`config.mk`:
```
export PLATFORM = ihp-sg13g2
export DESIGN_NAME = seq_scan_ctrl
export DESIGN_NICKNAME = d
export VERILOG_FILES = /design/src/rtl/seq_scan_pkg.sv /design/src/rtl/seq_match_core.sv /design/src/rtl/seq_scan_ctrl.sv
export SDC_FILE = /design/constraint.sdc
export NUM_CORES = 1
export LEC_CHECK = 0
export BUFFER_PORTS_ARGS = -buffer_cell sg13g2_buf_2
export CORE_MARGIN = 20
export CORE_UTILIZATION = 60
export DETAILED_ROUTE_END_ITERATION = 10
export HOLD_SLACK_MARGIN = 0.03
export PLACE_DENSITY = 0.82
export SLEW_MARGIN = 15
export SYNTH_ARGS = -nofsm -noshare
export SYNTH_HDL_FRONTEND = slang
export SYNTH_HIERARCHICAL = 1
export SYNTH_SLANG_ARGS = --single-unit
```
`constraint.sdc`:
```
create_clock -name clk -period 3.95 [get_ports clk]
set_input_delay 0.79 -clock clk [delete_from_list [all_inputs] [get_ports clk]]
set_output_delay 0.79 -clock clk [all_outputs]
set_load 0.01 [all_outputs]
```
`src/rtl/seq_scan_pkg.sv`:
```
// Shared types, default sizes and pattern-length helpers for the word-level sequence scanner.
package seq_scan_pkg;

   localparam int DATA_W_DEF    = 16;
   localparam int PAT_W_MAX_DEF = 8;
   localparam int CNT_W_DEF     = 5;

   typedef enum logic [1:0] {
      IDLE   = 2'd0,
      SHIFT  = 2'd1,
      REPORT = 2'd2
   } state_t;

   // A zero length still means "match a single bit"; oversize lengths saturate.
   function automatic int unsigned norm_len(input int unsigned len, input int unsigned max_len);
      if (len == 0) return 1;
      if (len > max_len) return max_len;
      return len;
   endfunction

   function automatic logic [31:0] len_mask(input int unsigned len);
      if (len >= 32) return '1;
      return (32'd1 << len) - 32'd1;
   endfunction

endpackage

```
`src/rtl/seq_match_core.sv`:
```
// Bit-serial pattern matcher: history shift register, seen-counter and masked compare.
// match_o is combinational for the bit presented this cycle; state advances on shift_en_i.
module seq_match_core
   import seq_scan_pkg::*;
#(
   parameter int PAT_W_MAX = PAT_W_MAX_DEF,
   parameter int LEN_W     = $clog2(PAT_W_MAX + 1)
) (
   input  logic                 clk,
   input  logic                 rst,
   input  logic                 clear_i,
   input  logic                 shift_en_i,
   input  logic                 bit_i,
   input  logic [PAT_W_MAX-1:0] pat_i,
   input  logic [LEN_W-1:0]     len_i,
   input  logic                 overlap_i,
   output logic                 match_o
);

   logic [PAT_W_MAX-1:0] hist_q, hist_d, hist_next;
   logic [LEN_W-1:0]     seen_q, seen_d, seen_next;
   logic [31:0]          mask;

   always_comb begin
      hist_next = (hist_q << 1) | PAT_W_MAX'(bit_i);
      seen_next = (seen_q >= LEN_W'(PAT_W_MAX)) ? seen_q : seen_q + 1'b1;
      mask      = len_mask(32'(len_i));
      match_o   = shift_en_i && (seen_next >= len_i) &&
                  (((32'(hist_next) ^ 32'(pat_i)) & mask) == 32'd0);

      hist_d = hist_q;
      seen_d = seen_q;
      if (clear_i) begin
         hist_d = '0;
         seen_d = '0;
      end else if (shift_en_i) begin
         hist_d = hist_next;
         // Non-overlapping mode forgets the bits of a completed hit, history stays.
         seen_d = (match_o && !overlap_i) ? '0 : seen_next;
      end
   end

   always_ff @(posedge clk) begin
      if (rst) begin
         hist_q <= '0;
         seen_q <= '0;
      end else begin
         hist_q <= hist_d;
         seen_q <= seen_d;
      end
   end

endmodule

```
`src/rtl/seq_scan_ctrl.sv`:
```
// Word-in / count-out sequence scanner: accept, shift DATA_W bits MSB-first, report.
// out_valid rises DATA_W+1 edges after accept and holds until out_ready; in_ready only in IDLE.
module seq_scan_ctrl
   import seq_scan_pkg::*;
#(
   parameter int  DATA_W    = DATA_W_DEF,
   parameter int  PAT_W_MAX = PAT_W_MAX_DEF,
   parameter int  CNT_W     = CNT_W_DEF,
   localparam int LEN_W     = $clog2(PAT_W_MAX + 1),
   localparam int POS_W     = $clog2(DATA_W)
) (
   input  logic                 clk,
   input  logic                 rst,
   input  logic [PAT_W_MAX-1:0] cfg_pat,
   input  logic [LEN_W-1:0]     cfg_len,
   input  logic                 cfg_overlap,
   input  logic                 in_valid,
   output logic                 in_ready,
   input  logic [DATA_W-1:0]    in_data,
   output logic                 out_valid,
   input  logic                 out_ready,
   output logic [CNT_W-1:0]     out_count,
   output logic [POS_W-1:0]     out_last_pos,
   output logic                 hit,
   output logic                 busy
);

   state_t               state_q, state_d;
   logic [DATA_W-1:0]    data_q, data_d;
   logic [PAT_W_MAX-1:0] pat_q, pat_d;
   logic [LEN_W-1:0]     len_q, len_d;
   logic                 ovl_q, ovl_d;
   logic [POS_W-1:0]     idx_q, idx_d;
   logic [CNT_W-1:0]     count_q, count_d;
   logic [POS_W-1:0]     last_pos_q, last_pos_d;
   logic                 hit_q, hit_d;
   logic                 out_valid_q, out_valid_d;
   logic                 in_ready_q, in_ready_d;
   logic                 busy_q, busy_d;
   logic                 core_clear, shift_en, match;

   seq_match_core #(
      .PAT_W_MAX (PAT_W_MAX),
      .LEN_W     (LEN_W)
   ) u_core (
      .clk        (clk),
      .rst        (rst),
      .clear_i    (core_clear),
      .shift_en_i (shift_en),
      .bit_i      (data_q[DATA_W-1]),
      .pat_i      (pat_q),
      .len_i      (len_q),
      .overlap_i  (ovl_q),
      .match_o    (match)
   );

   always_comb begin
      state_d    = state_q;
      data_d     = data_q;
      pat_d      = pat_q;
      len_d      = len_q;
      ovl_d      = ovl_q;
      idx_d      = idx_q;
      count_d    = count_q;
      last_pos_d = last_pos_q;
      hit_d      = 1'b0;
      core_clear = 1'b0;
      shift_en   = 1'b0;

      case (state_q)
         IDLE: begin
            if (in_valid) begin
               data_d     = in_data;
               pat_d      = cfg_pat;
               len_d      = LEN_W'(norm_len(32'(cfg_len), PAT_W_MAX));
               ovl_d      = cfg_overlap;
               idx_d      = '0;
               count_d    = '0;
               last_pos_d = '0;
               core_clear = 1'b1;
               state_d    = SHIFT;
            end
         end
         SHIFT: begin
            shift_en = 1'b1;
            data_d   = data_q << 1;
            idx_d    = idx_q + 1'b1;
            if (match) begin
               hit_d      = 1'b1;
               count_d    = (&count_q) ? count_q : count_q + 1'b1;
               last_pos_d = idx_q;
            end
            if (idx_q == POS_W'(DATA_W - 1)) state_d = REPORT;
         end
         REPORT: begin
            if (out_valid_q && out_ready) state_d = IDLE;
         end
         default: state_d = IDLE;
      endcase

      // The first REPORT cycle is spent registering out_valid, so a stray out_ready is ignored.
      out_valid_d = (state_q == REPORT) && (state_d == REPORT);
      in_ready_d  = (state_d == IDLE);
      busy_d      = (state_d != IDLE);
   end

   always_ff @(posedge clk) begin
      if (rst) begin
         state_q     <= IDLE;
         data_q      <= '0;
         pat_q       <= '0;
         len_q       <= '0;
         ovl_q       <= 1'b0;
         idx_q       <= '0;
         count_q     <= '0;
         last_pos_q  <= '0;
         hit_q       <= 1'b0;
         out_valid_q <= 1'b0;
         in_ready_q  <= 1'b1;
         busy_q      <= 1'b0;
      end else begin
         state_q     <= state_d;
         data_q      <= data_d;
         pat_q       <= pat_d;
         len_q       <= len_d;
         ovl_q       <= ovl_d;
         idx_q       <= idx_d;
         count_q     <= count_d;
         last_pos_q  <= last_pos_d;
         hit_q       <= hit_d;
         out_valid_q <= out_valid_d;
         in_ready_q  <= in_ready_d;
         busy_q      <= busy_d;
      end
   end

   assign in_ready     = in_ready_q;
   assign out_valid    = out_valid_q;
   assign out_count    = count_q;
   assign out_last_pos = last_pos_q;
   assign hit          = hit_q;
   assign busy         = busy_q;

endmodule

```
# [After elaboration in Yosys (flattened, before gate mapping)]
# Cells that the tools add are included.
[totals] ff_bits=59 inputBits=33 out_inout_bits=13
[classes] n_addsub=4 magnitude_cmp=3 eq_ne=7 shifts=1 mux=31 n_bitwise=4 reduce_logical=19
[ops] op="AND 32 bit" n=1
[ops] op="zero test 32 bit" n=1
[ops] op="one-hot mux 16 bit (2 select lines)" n=1
[ops] op="<< shifter 1 x 4 -> 32 bit (first input constant)" n=1
[ops] op="subtractor 32 x 1 -> 32 bit (second input constant)" n=1
[ops] op="two-way mux 4 bit" n=7
[ops] op="two-way mux 16 bit" n=1
[ops] op="one-hot mux 4 bit (2 select lines)" n=2
[ops] op="two-way mux 5 bit" n=3
[ops] op="two-way mux 1 bit" n=12
[ops] op="one-hot mux 5 bit (2 select lines)" n=1
[ops] op="adder 4 x 1 -> 4 bit (second input constant)" n=2
[ops] op="OR 8 x 1 -> 8 bit" n=1
[ops] op="bitwise XOR 8 bit" n=1
[ops] op="two-way mux 2 bit" n=3
[ops] op="!= test 2 bit (second input constant)" n=3
[ops] op="one-hot mux 2 bit (3 select lines)" n=1
[ops] op="adder 5 x 1 -> 5 bit (second input constant)" n=1
[ops] op="logical AND 1 bit" n=5
[ops] op="AND reduction 5 bit" n=1
[ops] op="== test 2 bit (second input constant)" n=2
[ops] op="== test 4 bit (second input constant)" n=1
[ops] op="greater-or-equal comparator 4 bit" n=1
[ops] op="greater-or-equal comparator 4 bit (second input constant)" n=1
[ops] op="11 further kinds" n=15

# [Longest topological paths before layout]
# Gate-level depths: netlist of run 1.
[logic_depth] depth_word=9 depth_mapped=13 mapped_depth_nobuf=11

# [Hierarchy]
# Netlist of run 1, hierarchy kept.
[by_module_without_submodules] mod="seq_scan_ctrl" n_inst=1 cells_per_inst=242 area_each_um2=4184.0 seq_area_each_um2=2351.5
[by_module_without_submodules] mod="seq_match_core" n_inst=1 cells_per_inst=113 area_each_um2=1553.1 seq_area_each_um2=538.9

# [Worst setup path before layout of run 1]
# No wires, ideal clock.
[synth_timing] path_kind="input-to-reg" start="in in_valid" end="reg u_core.seen_q[0]" arrival_ns=1.594 slack_ns=2.229 cell_stages=10 path_buffers=3 path_cell_list="nand2b_1 -> nand2b_1 -> buf_4 -> inv_4 -> buf_4 -> or2_1 -> buf_8 -> a21oi_2 -> a21oi_1 -> o21ai_1"
[synth_via] elab_chain_len=3
[synth_rtl] item="from (decl)" line="seq_scan_ctrl.sv:17" text="input logic in_valid,"
[synth_rtl] item="two-way mux 1 bit" line="seq_scan_ctrl.sv:72" text="if (in_valid) begin"
[synth_rtl] item="two-way mux 1 bit" line="seq_scan_ctrl.sv:70" text="case (state_q)"
[synth_rtl] item="named net core_clear" line="seq_scan_ctrl.sv:40" text="logic core_clear, shift_en, match;"
[synth_rtl] item="OR reduction 2 bit (no source line)"
[synth_rtl] item="to (signal assigned)" line="seq_match_core.sv:49" text="seen_q <= seen_d;"
[synth_rtl] item="to (decl)" line="seq_match_core.sv:21" text="logic [LEN_W-1:0] seen_q, seen_d, seen_next;"
# The timed path passes the listed nets, and every way through them passes these cells.
# A chain may end at the register's enable or synchronous reset.

# [Worst setup path in the final report of run 1]
[layout_timing] start="reg state_q[0]" end="reg count_q[2], in the netlist out_count[2]"
[layout_via] elab_chain_len=6
[layout_rtl] item="from (decl)" line="seq_scan_ctrl.sv:28" text="state_t state_q, state_d;"
[layout_rtl] item="from (signal assigned)" line="seq_scan_ctrl.sv:122" text="state_q <= state_d;"
[layout_rtl] item="== test 2 x 1 -> 1 bit" line="seq_scan_ctrl.sv:70"
[layout_rtl] item="two-way mux 1 bit" line="seq_scan_ctrl.sv:70"
[layout_rtl] item="named net shift_en" line="seq_scan_ctrl.sv:40"
[layout_rtl] item="logical AND 1 bit (2 in a row)" line="seq_match_core.sv:28" text="match_o = shift_en_i && (seen_next >= len_i) &&"
[layout_rtl] item="named net match" line="seq_scan_ctrl.sv:40"
[layout_rtl] item="!= test 2 bit (no source line)"
[layout_rtl] item="AND reduction 4 bit (no source line)"
[layout_rtl] item="to (signal assigned)" line="seq_scan_ctrl.sv:128" text="count_q <= count_d;"
[layout_rtl] item="to (decl)" line="seq_scan_ctrl.sv:34" text="logic [CNT_W-1:0] count_q, count_d;"
# The timed path passes the listed nets, and every way through them passes these cells.

==> results of run 1 <==
## routing by layer
layer	routed length (um)	share of wire	vias up	global-route usage
Metal1	-	-	1450	-
Metal2	5970	0.58	1194	0.219
Metal3	3990	0.39	66	0.109
Metal4	365	0.035	6	0
Metal5	32	0.0031	-	0
## stage by stage
| step | hold slack (ps) | std cells | util | area [um^2] | power [uW] |
|---|---|---|---|---|---|
| 3_5_place_dp | 279 | 464 | 0.707 | 6510 | 970 |
| 2_1_floorplan | 281 | 412 | - | 6150 | 938 |
| 5_1_grt | 311 | 486 | 0.753 | 6930 | 1490 |
| 6_report | 281 | 486 | 0.753 | 6930 | 1440 |
| 4_1_cts | 288 | 486 | 0.753 | 6930 | 1450 |
| 3_3_place_gp | 273 | 464 | 0.707 | 6510 | 966 |
## Yosys cell counts, drive strengths merged
library cell / n
dfrbpq: 59
nand2: 52
nor2: 41
a21oi: 37
inv: 23
nor3: 23
o21ai: 20
buf: 17
mux2: 17
nand2b: 8
nand3: 8
xor2: 8
nand4: 6
nand3b: 5
or2: 5
a21o: 4
a221oi: 4
a22oi: 3
and2: 3
nor2b: 3
nor4: 3
tiehi: 2
and3: 1
and4: 1
or4: 1
xnor2: 1
## where the power goes
part	switching, uW	total [uW]	internal (uW)
logic	64.0	111	47.4
registers	13.3	853	840
clock network	166	475	308
## logic make-up (layout without fill, tap and decap cells)
family	after synthesis	count (layout)	share of synthesized area
compound gates	68	68	0.116
xor+xnor	9	9	0.0228
buf+inv	40	114	0.0633
flops	59	59	0.504
mux	17	17	0.0538
other cells	2	59	0.00253
simple gates	160	160	0.238
## layout by cell type, fill, tap and decap left out, types with 4 or more instances in the layout
cell      instances
buf_1            24
nand3b_1          5
a21o_1            4
buf_2            45
tiehi            59
nor3_1           22
buf_8            16
nand2b_1          6
a21oi_1          36
o21ai_1          20
nand3_1           8
dfrbpq_1         59
or2_1             5
nand4_1           6
mux2_1           17
nor2_1           41
a221oi_1          4
inv_1            26
nand2_1          51
xor2_1            8
## tightest hold or removal path, delay by kind of cell, from the launching register on
| family | cells | cell delay [ps] |
|---|---|---|
| AND/OR/NAND/NOR | 1 | 40 |
| flip-flops | 1 | 180 |
| AO/OA/AOI/OAI | 1 | 40 |
## layout make-up
class,instances,area [um^2],share of cell area
repair buffers,69,582,0.0840
flip-flops and latches,59,2890,0.417
clock buffers,17,392,0.0565
multi-input cells,254,2470,0.356
clock inverters,5,27.2,0.00393
inverters,23,143,0.0207
tie cells,59,428,0.0618
## sequential cells by signal, summed over array words and instances, names as in the netlist
name / cells
ovl_q: 1
busy: 1
len_q: 4
out_count: 5
u_core/hist_q: 7
in_ready: 1
idx_q: 4
out_valid: 1
u_core/seen_q: 4
pat_q: 8
hit: 1
state_q: 2
out_last_pos: 4
data_q: 16
## worst max-delay path by stage
stage / start / to / slack, ps / depth (start not counted)
3_5_place_dp: in_valid / pat_q[7] / 2180 / 8
5_1_grt: state_q[0] / out_count[2] / 1980 / 11
3_3_place_gp: in_valid / pat_q[7] / 2230 / 8
2_1_floorplan: in_valid / u_core/seen_q[0] / 2230 / 10
6_report: state_q[0] / out_count[2] / 2140 / 11
4_1_cts: state_q[0] / out_count[2] / 2150 / 11
==> results.cfg, run 1 <==
[status]
status = finished with violations
violations = max-fanout violations

[floorplanning]
tapCellCount = 0
start_util = 0.623
die_h_um = 138
die_x_um = 138
core_mm2 = 0.00921
ios = 46
rows = 25
fp.dieArea_mm2 = 0.0190

[global_routing]
grt_pass1_vias = 2662
grt_pass1_wl_mm = 16.6
grt.overflow.total = 0
grt.total_usage = 0.0784
antenna_found_initial = 0
grt_max_degree = 17

[sta]
final.setup.worst_slack_ps = 2140
finalSetupViolCount = 0
drv_fanout = 1
worst_slew_pin_slew_ps = 272
fmax_ghz = 0.552
timing.slew.headroom = 0.892
hold_viol = 0
setup_tns_ps = 0
rsz0062_at_grt = false
maxSlewViolCount = 0
finClkSkew_ps = 6.59
period_share = 0.459
min_period_ps = 1810

[setup_path]
r2r_cells = 11
slowest_delay_ps = 260
worstPathArrival_ps = 1990
cp_max_fo = 7
worst-path-buf-inv = 2
crit_slowest_cell = dfrbpq_1
critPathLaunchType = register
critPathTopFamily = simple AND/OR/NAND/NOR gates
timing.rr.end = out_count[2]
criticalPathCategory = reg2reg
path_cells = nand2b_2 > inv_8 > inv_1 > a221oi_1 > o21ai_1 > nor3_1 > and2_1 > mux2_1 > and2_1 > nand3_1 > a221oi_1
required_ps = 4130
crit_path_end_kind = register
r2r_slack_ps = 2140
worstReg2RegStart = state_q[0]

[power_and_ir_drop]
ir_drop_mv = 2.80
leakagePower_uw = 0.179
cellPowerDensity_mw_per_mm2 = 208

[drt]
via_per_inst = 5.59
dr.first_iter.drc_count = 163
route.vias.total = 2716
ant_nets = 0
routed_wl_mm = 10.4
avgRoutedWirePerCell_um = 21.3
first_pass_iters = 4
drc = 0

[min_path]
hp-start = out_last_pos[2]
hold_end = out_last_pos[2]
whs_path_depth = 2
hold_path.class = reg2reg

[synth]
ys_warn_count = 4
synth_largest_area_cell = dfrbpq_1
ys_top_cells_by_area = dfrbpq_1 (50%), nand2_1 (6.5%), a21oi_1 (5.7%)
syn_area_per_cell_um2 = 16.2
synth_top_area_share = 0.504
synth.distinct_cells = 37
syn_area_mm2 = 0.00574
syn_inst = 355
ys_ff_latch = 59
synth_seq_area_share = 0.504

[clock_tree]
cts_hold_buf = 0
cts-buffers-inserted = 17
clkLatencyLatePin_ps = 330
cts_resized = 0
cts_tree = built
cts_num_sinks = 59
path_clk_slew_ps = 30
cts_setup_buffers = 0
cts_max_path_buffers = 2
root_buffer = buf_4
htreeDepth = 4

[placed_design]
gp_congestion = 0.511
dp_hpwl_mm = 8.15
pre_cts_ws_ps = 2180
place.port_buffers = 45

[final_layout]
fin_nets = 516
area_delta_synth_final_pct = 20.8
drive_gt1_frac = 0.148
fillers = 413
n_antenna_cell = 0

[flow_run]
drv_cap = 0
No activity file was read; power rests on OpenSTA's default activity.
==> run 2, diff against run 1 <==
CORE_UTILIZATION = 52   (was 60)
PLACE_DENSITY = 0.75   (was 0.82)
clock period = 1.65 ns   (was 3.95 ns; I/O delays follow)
==> results.cfg, run 2 (synthesized netlist as in run 1, its figures left out) <==
[drt]
via_per_inst = 5.51
avgRoutedWirePerCell_um = 22.1
drc = 0
route.vias.total = 2732
ant_nets = 0
dr.first_iter.drc_count = 147
routed_wl_mm = 11.0
first_pass_iters = 4

[setup_path]
r2r_slack_ps = 110
crit_slowest_cell = dfrbpq_1
cp_max_fo = 8
worstPathArrival_ps = 1730
crit_path_end_kind = register
slowest_delay_ps = 240
critPathLaunchType = register
required_ps = 1840
path_cells = nand2b_2 > a21o_1 > nand4_1 > nand4_1 > and2_1 > mux2_2 > and2_1 > a21o_1 > a221oi_1
criticalPathCategory = reg2reg

[sta]
period_share = 0.933
hold_slack_ps = 165
hold_viol = 0
finClkSkew_ps = 4.32
timing.slew.headroom = 0.875
maxSlewViolCount = 0
finalSetupViolCount = 0
fmax_ghz = 0.649
worst_slew_pin_slew_ps = 313
drv_fanout = 1
min_period_ps = 1540

[global_routing]
grt_pass1_wl_mm = 17.6
antenna_found_initial = 0
grt.overflow.total = 0
grt_max_degree = 17
grt.total_usage = 0.0739
grt_pass1_vias = 2787

[clock_tree]
root_buffer = buf_4
cts_max_path_buffers = 2
htreeDepth = 4
clkLatencyLatePin_ps = 330
cts-buffers-inserted = 17
cts_num_sinks = 59
cts_tree = built
path_clk_slew_ps = 30
cts_hold_buf = 0

[min_path]
hold_path.class = in2reg

[placed_design]
dp_hpwl_mm = 8.56
place.port_buffers = 45
place_area_mm2 = 0.00655
gp_congestion = 0.512
dp_cells = 469

[flow_run]
drv_cap = 0

[power_and_ir_drop]
leakagePower_uw = 0.259
p_total_uw = 3470
ir_drop_mv = 4.59
cellPowerDensity_mw_per_mm2 = 494

[final_layout]
most-common-layout-cells = tiehi (59), dfrbpq_1 (56), nand2_1 (51)
final_core_util = 0.658
stdcell_area_mm2 = 0.00702
n_antenna_cell = 0
drive_gt1_frac = 0.161
mostFrequentLayoutCell = tiehi
fin_nets = 526
layout.cells.non_filler = 496
largest_reg_flops = 16
top_register = data_q
area_delta_synth_final_pct = 22.4
largestRegisters = data_q x16, pat_q x8, u_core/hist_q x7

[floorplanning]
die_h_um = 145
die_x_um = 145
tapCellCount = 0
rows = 27
ios = 46
fp.dieArea_mm2 = 0.0210
start_util = 0.537
core_mm2 = 0.0107

[status]
violations = max-fanout violations
status = finished with violations
## run 2: final cells by class
cell class,count,area (um^2)
Sequential cell,59,2900
Fill cell,573,3660
Inverter,23,143
Multi-Input combinational cell,254,2480
Clock inverter,5,27.2
Timing Repair Buffer,79,660
Clock buffer,17,392
Tie cell,59,428
## run 2: final timing paths
path / startpoint / end / depth (start not counted)
worst max register to register: u_core/seen_q[3] / out_count[2] / 9
worst min register to register: out_last_pos[1] / out_last_pos[1] / 2
worst min-delay path: rst / state_q[0] / 2
worst max-delay path: u_core/seen_q[3] / out_count[2] / 9
## run 2: metrics by stage
step                      setup TNS [ps]  worst slack (ps)
after floorplan                        0              39.5
after detailed placement               0              19.4
after global placement                 0              50.6
final                                  0               110
after CTS                              0              12.0
after global routing               -12.2             -7.08
## run 2: timing repair
item	4_1_cts	5_1_grt
pin swaps	1	3
resized for setup	0	6
setup buffers	0	5
setup endpoints to repair	1	9
## run 2: routing by layer
layer / GRT usage / routed length [um] / vias up
Metal5: 0 / 0 / -
Metal2: 0.199 / 6230 / 1204
Metal1: - / - / 1476
Metal3: 0.108 / 4480 / 52
Metal4: 0 / 245 / 0
## run 2: worst max-delay path: cells and delay by family, from the launching register on
| family | cells | cell delay, ps |
|---|---|---|
| compound gates | 3 | 360 |
| flops | 1 | 240 |
| mux | 1 | 170 |
| simple gates | 5 | 620 |
## run 2: power by group
group	switching, uW	internal (uW)
logic	163	121
clock network	410	738
registers	29.4	2010
==> run 3, diff against run 2 <==
CORE_UTILIZATION = 40   (was 52)
PLACE_DENSITY = 0.59   (was 0.75)
==> results.cfg, run 3 (synthesized netlist as in run 1, its figures left out) <==
[drt]
via_per_inst = 5.38
route.vias.total = 2697
routed_wl_mm = 10.7
dr.first_iter.drc_count = 150
first_pass_iters = 4
drc = 0
ant_nets = 0
avgRoutedWirePerCell_um = 21.3

[global_routing]
grt.total_usage = 0.0596
grt_pass1_wl_mm = 17.3
grt.overflow.total = 0
antenna_found_initial = 0
grt_max_degree = 17
grt_pass1_vias = 2889

[sta]
rsz0062_at_grt = false
period_share = 0.941
drv_fanout = 1
hold_viol = 0
worst_slew_pin_slew_ps = 294
setup_tns_ps = 0
fmax_ghz = 0.644
timing.slew.headroom = 0.883
finalSetupViolCount = 0
final.setup.worst_slack_ps = 97.2
hold_slack_ps = 173
finClkSkew_ps = 4.11
min_period_ps = 1550
maxSlewViolCount = 0

[floorplanning]
core_mm2 = 0.0136
die_h_um = 160
ios = 46
tapCellCount = 0
fp.dieArea_mm2 = 0.0255
start_util = 0.423
die_x_um = 160
rows = 30

[power_and_ir_drop]
combPwrFrac = 0.082
pwr-share-seq = 0.587
leakagePower_uw = 0.438
power_frac_clock = 0.331
ir_drop_mv = 6.28
p_switching_uw = 600
power.share.switching = 0.173
p_int_uw = 2870
cellPowerDensity_mw_per_mm2 = 491

[min_path]
hold_path.class = in2reg
whs_path_depth = 3

[final_layout]
top_register = data_q
drive_gt1_frac = 0.166
fin_nets = 531
fillers = 786
area_delta_synth_final_pct = 23.2
largest_reg_flops = 16
most-common-layout-cells = tiehi (59), dfrbpq_1 (57), nand2_1 (51)
seqCellArea_mm2 = 0.00289
mostFrequentLayoutCell = tiehi
largestRegisters = data_q x16, pat_q x8, u_core/hist_q x7
multi_input_area_mm2 = 0.00247
n_antenna_cell = 0

[setup_path]
critPathLaunchType = register
r2r_cells = 9
required_ps = 1830
cp_max_fo = 5
worstPathArrival_ps = 1740
criticalPathCategory = reg2reg
crit_path_end_kind = register

[placed_design]
place.port_buffers = 45
pre_cts_ws_ps = 70.9
gp_congestion = 0.495
dp_hpwl_mm = 8.42

[clock_tree]
cts_hold_buf = 0
cts_num_sinks = 59
root_buffer = buf_4
cts_tree = built
htreeDepth = 4
cts-buffers-inserted = 17
path_clk_slew_ps = 30
clkLatencyLatePin_ps = 330
cts_max_path_buffers = 2

[status]
violations = max-fanout violations
status = finished with violations

[flow_run]
drv_cap = 0
## run 3: changes by cell type in the layout (fill, tap and decap cells not counted), sizes merged
cell  previous run  this run
buf             96       101
## run 3: critical path, cell delays in order, from the launching register on
cell	delay, ps
dfrbpq_1	210
or2_1	120
a221oi_1	160
o21ai_1	140
nor3_1	130
and2_2	140
mux2_2	130
and2_1	120
nand3_1	90
a221oi_1	160
## run 3: worst paths after layout
path	from	endpoint	slack (ps)
setup reg to reg	u_core/hist_q[4]	out_count[2]	100
hold / removal	cfg_pat[1]	pat_q[1]	170
hold reg to reg	out_last_pos[0]	out_last_pos[0]	280
setup / recovery	u_core/hist_q[4]	out_count[2]	100
## run 3: what timing repair did
| item | in CTS | in global routing |
|---|---|---|
| setup buffers | 0 | 1 |
| setup endpoints to repair | 0 | 7 |
| gates resized for setup | 0 | 8 |
## run 3: cell type report
| type | count | share of cell area |
|---|---|---|
| clock inverter | 5 | 0.00385 |
| timing repair buffer | 84 | 0.100 |
| inverter | 23 | 0.0205 |
| sequential | 59 | 0.409 |
| tie | 59 | 0.0606 |
| multi-input combinational | 254 | 0.350 |
| clock buffer | 17 | 0.0555 |
## run 3: per-layer routing
metal	GRT usage	wire [um]	up-vias
Metal1	-	-	1478
Metal2	0.144	5750	1202
Metal3	0.0994	4880	15
Metal4	0	49	2
Metal5	0	8	-
## run 3: power by group through the flow
stage / Sequential [uW] / Combinational, uW / Clock [uW]
after global placement: 2050 / 277 / 0
after floorplan: 2050 / 195 / 0
after global routing: 2040 / 318 / 1240
after CTS: 2040 / 281 / 1180
final: 2040 / 283 / 1150
after detailed placement: 2060 / 280 / 0
## run 3: metrics by stage
| step | cell area, um^2 | util | total power (uW) | instances |
|---|---|---|---|---|
| 2_1_floorplan | 6150 | - | 2250 | 412 |
| 3_3_place_gp | 6620 | 0.489 | 2330 | 478 |
| 3_5_place_dp | 6620 | 0.489 | 2340 | 478 |
| 4_1_cts | 7040 | 0.520 | 3500 | 500 |
| 5_1_grt | 7070 | 0.521 | 3600 | 501 |
| 6_report | 7070 | 0.521 | 3470 | 501 |
